`config.mk`:
```
export PLATFORM = ihp-sg13g2
export DESIGN_NAME = onehot_stretch_decoder
export DESIGN_NICKNAME = d
export VERILOG_FILES = /design/src/rtl/onehot_decoder_pkg.sv /design/src/rtl/onehot_stretch_decoder_hold_timer.sv /design/src/rtl/onehot_stretch_decoder.sv
export SDC_FILE = /design/constraint.sdc
export NUM_CORES = 1
export LEC_CHECK = 0
export ABC_AREA = 1
export CELL_PAD_IN_SITES_DETAIL_PLACEMENT = 1
export CELL_PAD_IN_SITES_GLOBAL_PLACEMENT = 2
export CORE_MARGIN = 20
export CORE_UTILIZATION = 33
export DETAILED_ROUTE_END_ITERATION = 12
export DONT_BUFFER_PORTS = 1
export PLACE_DENSITY = 0.78
export RECOVER_POWER = 25
export SLEW_MARGIN = 20
export SYNTH_ARGS = -nofsm -noshare
export SYNTH_HDL_FRONTEND = slang
export SYNTH_SLANG_ARGS = --single-unit
```
`constraint.sdc`:
```
create_clock -name clk -period 1.1 [get_ports clk]
set_clock_uncertainty 0.1 [all_clocks]
set_input_delay 0.165 -clock clk [delete_from_list [all_inputs] [get_ports clk]]
set_output_delay 0.165 -clock clk [all_outputs]
set_load 0.005 [all_outputs]
```
`src/rtl/onehot_decoder_pkg.sv`:
```
// Shared types and helpers for the one-hot stretch decoder: FSM states,
// code/LED widths and the 3-to-8 decode used by the datapath.
package onehot_decoder_pkg;

    localparam int CODE_W = 3;
    localparam int LED_W  = 8;

    typedef enum logic {
        IDLE = 1'b0,
        HOLD = 1'b1
    } state_e;

    function automatic logic [LED_W-1:0] decode3to8(input logic [CODE_W-1:0] c);
        logic [LED_W-1:0] d;
        d    = '0;
        d[c] = 1'b1;
        return d;
    endfunction

endpackage

```
`src/rtl/onehot_stretch_decoder_hold_timer.sv`:
```
// Loadable down-counter that times how long a decoded pulse stays on the LEDs.
// zero flags the last held cycle; dec is ignored once the count reaches zero.
module hold_timer #(
    parameter int  HOLD_CYCLES = 4,
    localparam int W           = $clog2(HOLD_CYCLES + 1)
) (
    input  logic         clk,
    input  logic         reset,
    input  logic         load,
    input  logic [W-1:0] load_val,
    input  logic         dec,
    output logic         zero
);

    logic [W-1:0] cnt;

    always_ff @(posedge clk) begin
        if (reset) begin
            cnt <= '0;
        end else if (load) begin
            cnt <= load_val;
        end else if (dec && (cnt != '0)) begin
            cnt <= cnt - 1'b1;
        end
    end

    assign zero = (cnt == '0);

endmodule

```
`src/rtl/onehot_stretch_decoder.sv`:
```
// Registered 3-to-8 decoder with pulse stretching, saturating event count and
// an optional sticky record of seen codes (built when ONEHOT_STICKY_EN is defined).
module onehot_stretch_decoder
    import onehot_decoder_pkg::*;
#(
    parameter int HOLD_CYCLES = 4,
    parameter int CNT_W       = 8
) (
    input  logic              clk,
    input  logic              reset,
    input  logic [CODE_W-1:0] code,
    input  logic              valid,
    input  logic              clear,
    output logic [LED_W-1:0]  onehot,
    output logic              busy,
    output logic [CNT_W-1:0]  count,
    output logic [LED_W-1:0]  sticky,
    output state_e            fsm_state
);

    localparam int               TW      = $clog2(HOLD_CYCLES + 1);
    localparam logic [TW-1:0]    RELOAD  = TW'(HOLD_CYCLES - 1);
    localparam logic [CNT_W-1:0] CNT_MAX = '1;

    state_e           state;
    logic [LED_W-1:0] decoded;
    logic             timer_zero;

    // valid is an unconditional strobe: there is no ready, every cycle with
    // valid high is one accepted event and retriggers the hold.
    assign decoded   = decode3to8(code);
    assign fsm_state = state;

    hold_timer #(
        .HOLD_CYCLES (HOLD_CYCLES)
    ) u_hold_timer (
        .clk      (clk),
        .reset    (reset),
        .load     (valid),
        .load_val (RELOAD),
        .dec      ((state == HOLD) && !valid),
        .zero     (timer_zero)
    );

    always_ff @(posedge clk) begin
        if (reset) begin
            state  <= IDLE;
            onehot <= '0;
            busy   <= 1'b0;
        end else begin
            case (state)
                IDLE: begin
                    if (valid) begin
                        onehot <= decoded;
                        busy   <= 1'b1;
                        state  <= HOLD;
                    end else begin
                        onehot <= '0;
                    end
                end
                HOLD: begin
                    // A retrigger replaces the held bit in the same edge.
                    if (valid) begin
                        onehot <= decoded;
                    end else if (timer_zero) begin
                        onehot <= '0;
                        busy   <= 1'b0;
                        state  <= IDLE;
                    end
                end
                default: begin
                    state  <= IDLE;
                    onehot <= '0;
                    busy   <= 1'b0;
                end
            endcase
        end
    end

    // Clear takes effect before a same-cycle event, so clear+valid yields 1.
    always_ff @(posedge clk) begin
        if (reset) begin
            count <= '0;
        end else if (valid) begin
            if (clear) begin
                count <= CNT_W'(1);
            end else if (count != CNT_MAX) begin
                count <= count + 1'b1;
            end
        end else if (clear) begin
            count <= '0;
        end
    end

`ifdef ONEHOT_STICKY_EN
    logic [LED_W-1:0] sticky_q;

    always_ff @(posedge clk) begin
        if (reset) begin
            sticky_q <= '0;
        end else if (clear) begin
            sticky_q <= valid ? decoded : '0;
        end else if (valid) begin
            sticky_q <= sticky_q | decoded;
        end
    end

    assign sticky = sticky_q;
`else
    assign sticky = '0;
`endif

endmodule
```
## Yosys cells after proc, flatten, opt, wreduce, memory -nomap -nowiden

Index checks and enable logic that the tools add are counted.

| word-level totals | value |
|---|---|
| latch bits | 0 |
| bits in registers | 21 |
| memories | 0 |
| bits in read-only memories | 0 |
| output and inout port bits | 26 |
| bits in writable memories | 0 |

| operators by class | value |
|---|---|
| add/subtract/negate cells | 2 |
| reductions and logical operators | 12 |
| $lt $le $gt $ge | 2 |
| equal/unequal tests | 5 |
| divide/modulo/power cells | 0 |
| bitwise operators | 1 |
| $mul | 0 |
| muxes and demuxes | 20 |
| shift operators | 0 |

Operator list:

| operator | number |
|---|---|
| $mux 8 | 7 |
| $pmux 8 s2 | 1 |
| $add 8x1->8 const B | 1 |
| $ne 8x8->1 const B | 1 |
| $mux 1 | 7 |
| $reduce_bool 2->1 | 3 |
| $lt 3x4->1 const B | 1 |
| $mux 2 | 2 |
| $ne 2x2->1 const B | 2 |
| $pmux 1 s2 | 2 |
| $demux 1 s3 | 1 |
| $ge 3x1->1 const B | 1 |
| $logic_and 1x1->1 | 3 |
| $logic_not 3->1 | 1 |
| $ne 3x2->1 const B | 1 |
| $reduce_and 3->1 | 1 |
| $reduce_bool 3->1 | 1 |
| $sub 3x1->3 const B | 1 |
| $ne 2x1->1 const B | 1 |
| $reduce_and 2->1 | 1 |
| $reduce_or 2->1 | 1 |
| $logic_not 1->1 | 1 |
| $not 1->1 | 1 |

## Depth between registers and ports, before layout

Gate-level depths: netlist of the first run.

| depth | value |
|---|---|
| word-level depth | 6 |
| gate-level depth with buffers | 8 |
| gate-level depth less buffers | 8 |

## By module

A second synthesis of the first run with hierarchy kept.

| second synthesis, totals | value |
|---|---|
| cell total of the unflattened synthesis | 146 |
| area, all modules | 2044.8 um^2 |

By module, submodules not included:

| module | area each (um^2) | seq. area each (um^2) | instances | cells each |
|---|---|---|---|---|
| onehot_stretch_decoder | 1671.0 | 881.8 | 1 | 116 |
| hold_timer | 373.8 | 147.0 | 1 | 30 |

## Worst setup path after synthesis of the first run

OpenSTA, ideal clock, no wires.

| timing | value |
|---|---|
| kind | register to register |
| start | register count[1] |
| end | register count[0] |
| path buffers | 0 |
| slack | 52 ps |
| data required time | 874 ps |
| library setup time | 126 ps |
| arrival | 822 ps |
| stages on the path, launching flop included | 7 |
| path through | dfrbpq_1 > nand3_1 > nor3_2 > nand4_1 > nand2_2 > nand3_1 > a21oi_1 |

| on the way | value |
|---|---|
| word-level cells in the longest chain between the ends | 3 |

RTL lines:

| element | line | source |
|---|---|---|
| start, declared | onehot_stretch_decoder.sv:16 | `output logic [CNT_W-1:0] count,` |
| start signal, assigned | onehot_stretch_decoder.sv:88 | `count <= count + 1'b1;` |
| $ne 8x8->1 | onehot_stretch_decoder.sv:87 | `end else if (count != CNT_MAX) begin` |
| $reduce_bool 2->1 (no line) | n/a |  |
| $reduce_and 2->1 (no line) | n/a |  |

Every way passes these cells.
A chain may end at the register's enable or synchronous reset.

## Worst setup path in the final report of the first run

| timing | value |
|---|---|
| start | register count[0] |
| end | register count[2] |

| on the way | value |
|---|---|
| word-level cells in the longest chain between the ends | 4 |
| elaborated cells between the ends (all ways) | 7 |
| those cells by class | 1 x add/sub; 1 x eq/ne; 3 x mux; 2 x reduce/logical |

RTL lines:

| element | line | source |
|---|---|---|
| $add 8x1->8 | onehot_stretch_decoder.sv:88 |  |
| $mux 8 | onehot_stretch_decoder.sv:87 |  |
| $mux 8 | onehot_stretch_decoder.sv:85 | `if (clear) begin` |
| $mux 8 | onehot_stretch_decoder.sv:84 | `end else if (valid) begin` |

Parallel ways exist; a longest one is shown, timed or not. The select of a mux whose other input is x is not followed.

==> flow_summary.json, run 1 <==
{
  "synth_top_cell_by_area": "dfrbpq_1",
  "final_layout_size_suffix_gt1_share_pct": 5.85,
  "io_buffers": 0,
  "rows": 19,
  "worstHoldStart": "valid",
  "crit-reg2reg-capture": "count[2]",
  "end_kind": "flip-flop",
  "first_pass_iters": 4,
  "yosysSeqAreaShare_pct": 53.5,
  "htreeDepth": 2,
  "final_antenna_net_count": 0,
  "holdPathStages": 2,
  "clock-root-buffer": "buf_4",
  "cts_tree": "built",
  "ir_worst_vdd_mv": 5.85,
  "post-dp-hpwl_mm": 3.05,
  "core_area_um2": 5450,
  "gp_congestion": 0.528,
  "gr-usage-all-layers_pct": 4.41,
  "layout_min_cycle_time_ns": 1.05,
  "pin_count": 33,
  "start_util_pct": 35.3,
  "nFillCells": 406,
  "ys_types": 17,
  "nets": 177,
  "cts_sinks": 21,
  "place_inst": 153,
  "antennaDiodeCount": 0,
  "maxSlewHeadroom_pct": 88.9,
  "holdPathEnd": "u_hold_timer.cnt[0]",
  "holdWs_ns": 0.00517,
  "crit_arrival_ns": 1.01,
  "grt_overflow": 0,
  "rsz0062_at_grt": "yes",
  "path_common_cell": "nand3_1",
  "remaining_drc_errors": 0,
  "post_synth.cell_area_avg_um2": 14.8,
  "hold_viol": 0,
  "setup_viol_count_final": 0,
  "wirelength_mm": 4.15,
  "r2r_slack_ns": 0.05,
  "synth_top_area_share_pct": 53.5,
  "dieArea_um2": 13500,
  "grt_pass1_vias": 985,
  "tightest_slew_ns": 0.279,
  "crit_type": "reg2reg",
  "taps": 0,
  "powerDensity_nw_per_um2": 651,
  "cts_setup_buffers": 0,
  "power.total_mw": 1.51,
  "crit_path_top_delay_cell": "dfrbpq_1",
  "post_drt_wl_per_cell_um": 24.3,
  "cts_buffers": 5,
  "power.static_leakage_nw": 185,
  "grt_max_degree": 20,
  "fmax_ghz": 0.956,
  "final_cells": 171,
  "wl_metal3_mm": 1.90,
  "drtIter0Drc": 33,
  "grt_pass1_wl_mm": 6.52,
  "die_x_um": 116,
  "cp_data_required_time_ns": 1.07,
  "antenna_found_initial": 0,
  "cpPeakStageDelay_ns": 0.19,
  "areaGrowthSynthToFinish_pct": 20.6,
  "netlist_top_cells_area": "dfrbpq_1, nand3_1, a21oi_1",
  "synth_seq_cells": 21,
  "syn_area_um2": 1920,
  "clk_latency_ns": 0.19,
  "outcome": "complete, no violations",
  "worst-path-max-fanout": 7,
  "hp-class": "in2reg",
  "cap_violations": 0,
  "wl_metal2_mm": 2.24,
  "cp-start-kind": "flip-flop",
  "wl_metal4_um": 12,
  "r2r_start": "count[0]",
  "maxSlewViolCount": 0,
  "critical_path.cell_chain": "nand3_1, nor3_2, nand4_1, nand2_2, nand3_1, a21oi_1",
  "drv_fanout": 0,
  "cts.path.max_buffers": 2,
  "syn-instance-count": 130,
  "cts.clk_slew.worst_paths_ns": 0.04,
  "die_y_um": 116,
  "r2r_cells": 6,
  "yosysWarningCount": 1,
  "vias": 889,
  "via_per_inst": 5.20,
  "finalCritPeriodShare_pct": 95.1
}
## synth_stat cells, drive strengths merged
| master | number |
|---|---|
| a21oi | 20 |
| nand3 | 24 |
| nand4 | 1 |
| buf | 11 |
| nor2 | 9 |
| a22oi | 1 |
| dfrbpq | 21 |
| inv | 15 |
| o21ai | 1 |
| nand2b | 6 |
| tiehi | 1 |
| tielo | 1 |
| and3 | 1 |
| nor3 | 2 |
| nand2 | 16 |
## placed cells by master (no fill, tap or decap), types with 2 or more instances in the layout
master | netlist | final
nand2b_1 | 6 | 6
dfrbpq_1 | 21 | 21
a21oi_1 | 20 | 20
buf_4 | 0 | 5
buf_1 | 10 | 9
tielo | 1 | 8
dlygate4sd3_1 | 0 | 7
nand2_1 | 15 | 15
nor3_2 | 2 | 2
inv_1 | 15 | 18
nand3_1 | 24 | 24
nor2_1 | 9 | 8
tiehi | 1 | 21
## final cells by class
class | instances | area (um^2) | share of cell area, %
clock buffers | 5 | 72.6 | 3.13
inverters | 15 | 81.6 | 3.52
clock inverters | 3 | 16.3 | 0.705
tie cells | 29 | 210 | 9.08
multi-input cells | 81 | 719 | 31.0
flip-flops and latches | 21 | 1030 | 44.4
repair buffers | 17 | 189 | 8.14
## what timing repair did
item,CTS,global route
gates resized for setup,0,2
hold buffers,6,1
endpoints found under the hold margin,20,1
endpoints found under the setup margin,0,15
## report_power, final
group	internal (mW)	total, mW	switching (mW)
sequential	1.05	1.06	0.00823
combinational	0.0313	0.0899	0.0586
clock	0.176	0.359	0.183
## critical path: cells and delay by family (launching register included)
family             cells  cell delay, ns
AOI/OAI and AO/OA      1            0.07
DFF                    1            0.19
and+or+nand+nor        5            0.56
## layer usage
metal / up-vias / GRT usage [%] / part of all wire [%]
Metal2: 395 / 11.2 / 54
Metal1: 490 / - / -
Metal3: 4 / 6.98 / 46
Metal4: 0 / 0 / 0.29
Metal5: - / 0 / 0
## per-stage QoR
stage	cell area (um^2)	setup WS, ns	setup TNS (ns)	util [%]
global placement	2090	0.104	0	38.3
floorplan	2120	0.0517	0	-
detailed placement	2090	0.0562	0	38.3
global route	2320	-0.0780	-0.499	42.5
CTS	2270	0.0195	0	41.7
finish	2320	0.0544	0	42.5
## how the worst max path moves through the flow
| stage | slack [ns] | from | end |
|---|---|---|---|
| after floorplan | 0.05 | count[1] | count[0] |
| after global placement | 0.10 | count[2] | count[7] |
| after detailed placement | 0.06 | count[2] | count[6] |
| after CTS | 0.02 | count[2] | count[6] |
| after global routing | -0.08 | count[1] | count[3] |
| final | 0.05 | count[0] | count[2] |
## sequential cells by signal (all words and copies together) (netlist names)
register / cells
fsm_state: 1
count: 8
busy: 1
onehot: 8
u_hold_timer.cnt: 3
## cell families after synthesis
| group | after synthesis | synth area share [%] |
|---|---|---|
| other | 2 | 0.755 |
| buffers and inverters | 26 | 8.50 |
| DFF | 21 | 53.5 |
| and+or+nand+nor | 59 | 26.7 |
| AOI/OAI and AO/OA | 22 | 10.5 |
No activity file was read; power rests on OpenSTA's default activity.
==> run 2, diff against run 1 <==
--- a/config.mk
+++ b/config.mk
@@ -12,7 +12,7 @@
 export CORE_UTILIZATION = 33
 export DETAILED_ROUTE_END_ITERATION = 12
 export DONT_BUFFER_PORTS = 1
-export PLACE_DENSITY = 0.78
+export PLACE_DENSITY_LB_ADDON = 0.1
 export RECOVER_POWER = 25
 export SLEW_MARGIN = 20
 export SYNTH_ARGS = -nofsm -noshare
==> run 2 against run 1 <==
Against the previous run:
- the flow now finishes with violations (negative hold slack)
- routed wire length decreased by 6.1%
- clock power down 1%
- sequential share of layout area up 1.6 points
- setup slack lost 0.014 ns
- global-route usage decreased by 0.24 points
- die area stayed put
- via count is 4.7% lower
- combinational power decreased by 19%
- critical path type unchanged
- critical endpoint is now count[3]
- largest cell class unchanged
- highest routed layer unchanged
==> flow_summary.json, run 2 (same netlist as run 1, synthesis figures left out) <==
{
  "holdWs_ns": -0.0778,
  "maxSlewViolCount": 0,
  "nets": 170,
  "clk_latency_ns": 0.19,
  "grt_pass1_vias": 879,
  "r2r_start": "count[2]",
  "cp-start-kind": "flip-flop",
  "start_util_pct": 35.3,
  "crit_arrival_ns": 1.03,
  "cts_sinks": 21,
  "antenna_found_initial": 0,
  "hold_viol": 19,
  "wl_metal4_um": 3,
  "clock-root-buffer": "buf_4",
  "first_pass_iters": 3,
  "drv_fanout": 0,
  "crit_type": "reg2reg",
  "finalCritPeriodShare_pct": 96.3,
  "grt_max_degree": 21,
  "setup_viol_count_final": 0,
  "crit_path_top_delay_cell": "dfrbpq_2",
  "path_common_cell": "nand3_1",
  "hp-class": "in2reg",
  "rsz0062_at_grt": "yes",
  "reg_top3": "count x8, onehot x8, u_hold_timer.cnt x3",
  "cts.clk_slew.worst_paths_ns": 0.05,
  "die_y_um": 116,
  "cts_buffers": 5,
  "powerDensity_nw_per_um2": 663,
  "critical_path.cell_chain": "nand3_1, nor3_2, nand4_1, nand2_2, nand3_1, a21oi_2",
  "cap_violations": 0,
  "remaining_drc_errors": 0,
  "grt_overflow": 0,
  "wl_metal3_mm": 1.75,
  "pin_count": 33,
  "power.static_leakage_nw": 191,
  "final_layout_size_suffix_gt1_share_pct": 7.32,
  "maxSlewHeadroom_pct": 88.9,
  "cp_data_required_time_ns": 1.07,
  "core_area_um2": 5450,
  "cp_top_family": "simple AND/OR/NAND/NOR gates",
  "fmax_ghz": 0.944,
  "top_layer": "Metal4",
  "cts.path.max_buffers": 2,
  "htreeDepth": 2,
  "outcome": "finished, violations left",
  "power_frac_clock_pct": 23.8,
  "power.internal_mw": 1.25,
  "worstHoldStart": "reset",
  "design_area_um2": 2240,
  "crit_buf_inv": 0,
  "gp_congestion": 0.516,
  "post_drt_wl_per_cell_um": 23.8,
  "combPwrFrac_pct": 4.9,
  "via_per_inst": 5.16,
  "vias": 847,
  "antennaDiodeCount": 0,
  "cts_tree": "built",
  "ff_latch_area_um2": 1030,
  "startpoint": "count[2]",
  "worst-path-max-fanout": 7,
  "mostFrequentLayoutCells": "nand3_1, tiehi, dfrbpq_1",
  "nFillCells": 403,
  "die_x_um": 116,
  "end_kind": "flip-flop",
  "grt_pass1_wl_mm": 6.00,
  "rows": 19,
  "multiInputGateArea_um2": 724,
  "tightest_slew_ns": 0.279,
  "gr-usage-all-layers_pct": 4.17,
  "dieArea_um2": 13500,
  "ctsHoldBuffers": 2,
  "wirelength_mm": 3.90,
  "power.switching_mw": 0.236,
  "dpl_cell_area_um2": 2080,
  "power.total_mw": 1.49,
  "violations": "negative hold slack",
  "final_antenna_net_count": 0,
  "taps": 0,
  "layout_min_cycle_time_ns": 1.06,
  "areaGrowthSynthToFinish_pct": 16.7,
  "cpPeakStageDelay_ns": 0.19,
  "layout.cells.most_common": "nand3_1",
  "ir_worst_vdd_mv": 2.62,
  "io_buffers": 0,
  "post-dp-hpwl_mm": 3.02,
  "p_seq_share_pct": 71.3,
  "drtIter0Drc": 28,
  "swShare_pct": 15.9,
  "wl_metal2_mm": 2.15,
  "r2r_slack_ns": 0.04
}
==> run 2: metal layers <==
layer / vias up / global-route usage (%)
Metal1: 478 / -
Metal3: 2 / 7.03
Metal4: 0 / 0
Metal2: 367 / 10.0
Metal5: - / 0
==> run 2: final cells by class <==
class	instances	share of cell area, %
clock buffers	5	3.24
repair buffers	10	4.77
flip-flops and latches	21	46.0
clock inverters	3	0.728
tie cells	29	9.39
inverters	15	3.64
multi-input cells	81	32.3
==> run 2: path summary, 6_finish.rpt <==
check / end / depth (start not counted)
max: count[3] / 6
min: count[6] / 1
max reg2reg: count[3] / 6
min reg2reg: u_hold_timer.cnt[1] / 2
==> run 2: worst reg2reg max path, delay by kind of cell (launching register included) <==
family / cells / stage delay, ns
DFF: 1 / 0.19
AOI/OAI and AO/OA: 1 / 0.08
and+or+nand+nor: 5 / 0.58
==> run 2: what timing repair did <==
| item | 4_1_cts | 5_1_grt |
|---|---|---|
| endpoints found under the hold margin | 20 | 19 |
| setup endpoints to repair | 0 | 11 |
| gates resized for setup | 0 | 3 |
| setup buffers | 0 | 2 |
==> run 2: through the flow <==
step | hold slack, ns | instances | TNS [ns] | utilization, % | setup slack, ns
after detailed placement | 0.130 | 152 | 0 | 38.2 | 0.0115
after CTS | -0.0806 | 162 | 0 | 40.4 | 0.00226
after floorplan | 0.165 | 157 | 0 | - | 0.0517
after global placement | 0.129 | 152 | 0 | 38.2 | 0.0686
final | -0.0778 | 164 | 0 | 41.2 | 0.0408
after global routing | -0.0845 | 164 | -0.247 | 41.2 | -0.0615
==> run 2: power groups by stage <==
stage | logic [mW] | clock network [mW] | registers, mW
after floorplan | 0.0603 | 0 | 1.07
after global placement | 0.0614 | 0 | 1.07
after detailed placement | 0.0618 | 0 | 1.07
after CTS | 0.0669 | 0.374 | 1.06
after global routing | 0.0841 | 0.401 | 1.06
final | 0.0730 | 0.354 | 1.06
==> run 3, diff against run 2 <==
--- a/config.mk
+++ b/config.mk
@@ -12,6 +12,7 @@
 export CORE_UTILIZATION = 33
 export DETAILED_ROUTE_END_ITERATION = 12
 export DONT_BUFFER_PORTS = 1
+export HOLD_SLACK_MARGIN = 0.03
 export PLACE_DENSITY_LB_ADDON = 0.1
 export RECOVER_POWER = 25
 export SLEW_MARGIN = 20
==> run 3 against run 2 <==
Against the previous run:
- clock-buffer cell count unchanged
- first-iteration DRC count decreased by 7.1%
- total power about the same
- sequential cell count unchanged
- via count decreased by 0.47%
- cell area unchanged
- the run still ends with negative hold slack unresolved
- routed wire length decreased by 0.56%
- register-to-register slack about the same
- fmax about the same
- sequential power about the same
- final cell count unchanged
- hold slack improved by 0.00086 ns
==> flow_summary.json, run 3 (same netlist as run 1, synthesis figures left out) <==
{
  "io_buffers": 0,
  "taps": 0,
  "cts.clk_slew.worst_paths_ns": 0.04,
  "mostFrequentLayoutCells": "nand3_1, tiehi, dfrbpq_1",
  "powerDensity_nw_per_um2": 663,
  "via_per_inst": 5.14,
  "drv_fanout": 0,
  "fmax_ghz": 0.945,
  "maxSlewViolCount": 0,
  "holdWs_ns": -0.0769,
  "crit_type": "reg2reg",
  "antennaDiodeCount": 0,
  "power_frac_clock_pct": 23.7,
  "combPwrFrac_pct": 4.9,
  "tightest_slew_ns": 0.279,
  "remaining_drc_errors": 0,
  "antenna_found_initial": 0,
  "layout.cells.most_common": "nand3_1",
  "cts_sinks": 21,
  "hold_viol": 19,
  "start_util_pct": 35.3,
  "holdPathStages": 1,
  "crit_path_top_delay_cell": "dfrbpq_2",
  "dieArea_um2": 13500,
  "core_area_um2": 5450,
  "cp-start-kind": "flip-flop",
  "grt_max_degree": 21,
  "grt_pass1_wl_mm": 6.04,
  "grt_pass1_vias": 884,
  "hp-class": "in2reg",
  "rows": 19,
  "gp_congestion": 0.516,
  "power.internal_mw": 1.25,
  "power.static_leakage_nw": 191,
  "outcome": "finished, violations left",
  "cts_tree": "built",
  "reg_top3": "count x8, onehot x8, u_hold_timer.cnt x3",
  "cap_violations": 0,
  "drtIter0Drc": 26,
  "r2r_cells": 6,
  "vias": 843,
  "clk_latency_ns": 0.19,
  "cpPeakStageDelay_ns": 0.19,
  "cp_data_required_time_ns": 1.07,
  "gr-usage-all-layers_pct": 4.20,
  "maxSlewHeadroom_pct": 88.9,
  "layout_min_cycle_time_ns": 1.06,
  "path_common_cell": "nand3_1",
  "rsz0062_at_grt": "yes",
  "die_x_um": 116,
  "setup_tns_ns": 0,
  "final_antenna_net_count": 0,
  "die_y_um": 116,
  "p_seq_share_pct": 71.3,
  "nets": 170,
  "setup_viol_count_final": 0,
  "ir_worst_vdd_mv": 2.60,
  "critical_path.cell_chain": "nand3_1, nor3_2, nand4_1, nand2_2, nand3_1, a21oi_2",
  "post_drt_wl_per_cell_um": 23.6,
  "holdPathEnd": "count[6]",
  "first_pass_iters": 3,
  "crit_arrival_ns": 1.03,
  "swShare_pct": 15.8,
  "r2r_start": "count[2]",
  "htreeDepth": 2,
  "ff_latch_area_um2": 1030,
  "finalCritPeriodShare_pct": 96.2,
  "end_kind": "flip-flop",
  "pin_count": 33,
  "worstHoldStart": "reset",
  "multiInputGateArea_um2": 724,
  "areaGrowthSynthToFinish_pct": 16.7,
  "r2r_slack_ns": 0.04,
  "worst-path-max-fanout": 7,
  "clock-root-buffer": "buf_4",
  "violations": "negative hold slack",
  "design_area_um2": 2240,
  "crit-reg2reg-capture": "count[3]",
  "grt_overflow": 0,
  "nFillCells": 404,
  "wirelength_mm": 3.88,
  "post-dp-hpwl_mm": 3.02,
  "cts.path.max_buffers": 2,
  "cts_buffers": 5,
  "power.switching_mw": 0.235,
  "final_layout_size_suffix_gt1_share_pct": 7.32,
  "dpl_cell_area_um2": 2080,
  "ctsHoldBuffers": 2
}
run 3: cell counts in the layout (fill, tap and decap cells not counted):
Identical to the previous run, type by type.
run 3: power groups by stage:
| stage | registers, mW | clock network, mW | logic [mW] |
|---|---|---|---|
| after floorplan | 1.07 | 0 | 0.0603 |
| after global placement | 1.07 | 0 | 0.0614 |
| after detailed placement | 1.07 | 0 | 0.0618 |
| after CTS | 1.06 | 0.374 | 0.0677 |
| after global routing | 1.06 | 0.401 | 0.0853 |
| final | 1.06 | 0.353 | 0.0735 |
run 3: critical path: cells and delay by family (launching register included):
family / cells / cell delay [ns]
compound gates: 1 / 0.08
simple gates: 5 / 0.58
flops: 1 / 0.19
run 3: repair_timing:
item | CTS | global route
setup buffers | 0 | 2
gates resized for setup | 0 | 3
setup endpoints to repair | 0 | 11
hold endpoints to repair | 21 | 19
run 3: how the worst max path moves through the flow:
| stage | start | endpoint | cells past startpoint |
|---|---|---|---|
| final | count[2] | count[3] | 6 |
| after global routing | count[2] | count[0] | 6 |
| after CTS | count[2] | count[3] | 6 |
| after detailed placement | count[2] | count[3] | 6 |
| after global placement | count[2] | count[1] | 6 |
| after floorplan | count[1] | count[0] | 6 |
run 3: final cells by class:
class / instances / area share, %
inverters: 15 / 3.64
tie cells: 29 / 9.39
clock inverters: 3 / 0.728
repair buffers: 10 / 4.77
clock buffers: 5 / 3.24
flip-flops and latches: 21 / 46.0
multi-input cells: 81 / 32.3
run 3: per-layer routing:
layer	vias up	routed length, um	track usage, %	part of all wire, %
Metal1	477	-	-	-
Metal2	364	2130	10.0	55
Metal3	2	1750	7.11	45
Metal4	0	3	0	0.077
Metal5	-	0	0	0
run 3: through the flow:
| step | setup slack, ns | cells | util, % | total power, mW |
|---|---|---|---|---|
| floorplan | 0.0517 | 157 | - | 1.13 |
| finish | 0.0413 | 164 | 41.2 | 1.49 |
| global placement | 0.0686 | 152 | 38.2 | 1.14 |
| CTS | 0.00226 | 162 | 40.4 | 1.50 |
| detailed placement | 0.0115 | 152 | 38.2 | 1.14 |
| global route | -0.0616 | 164 | 41.2 | 1.55 |
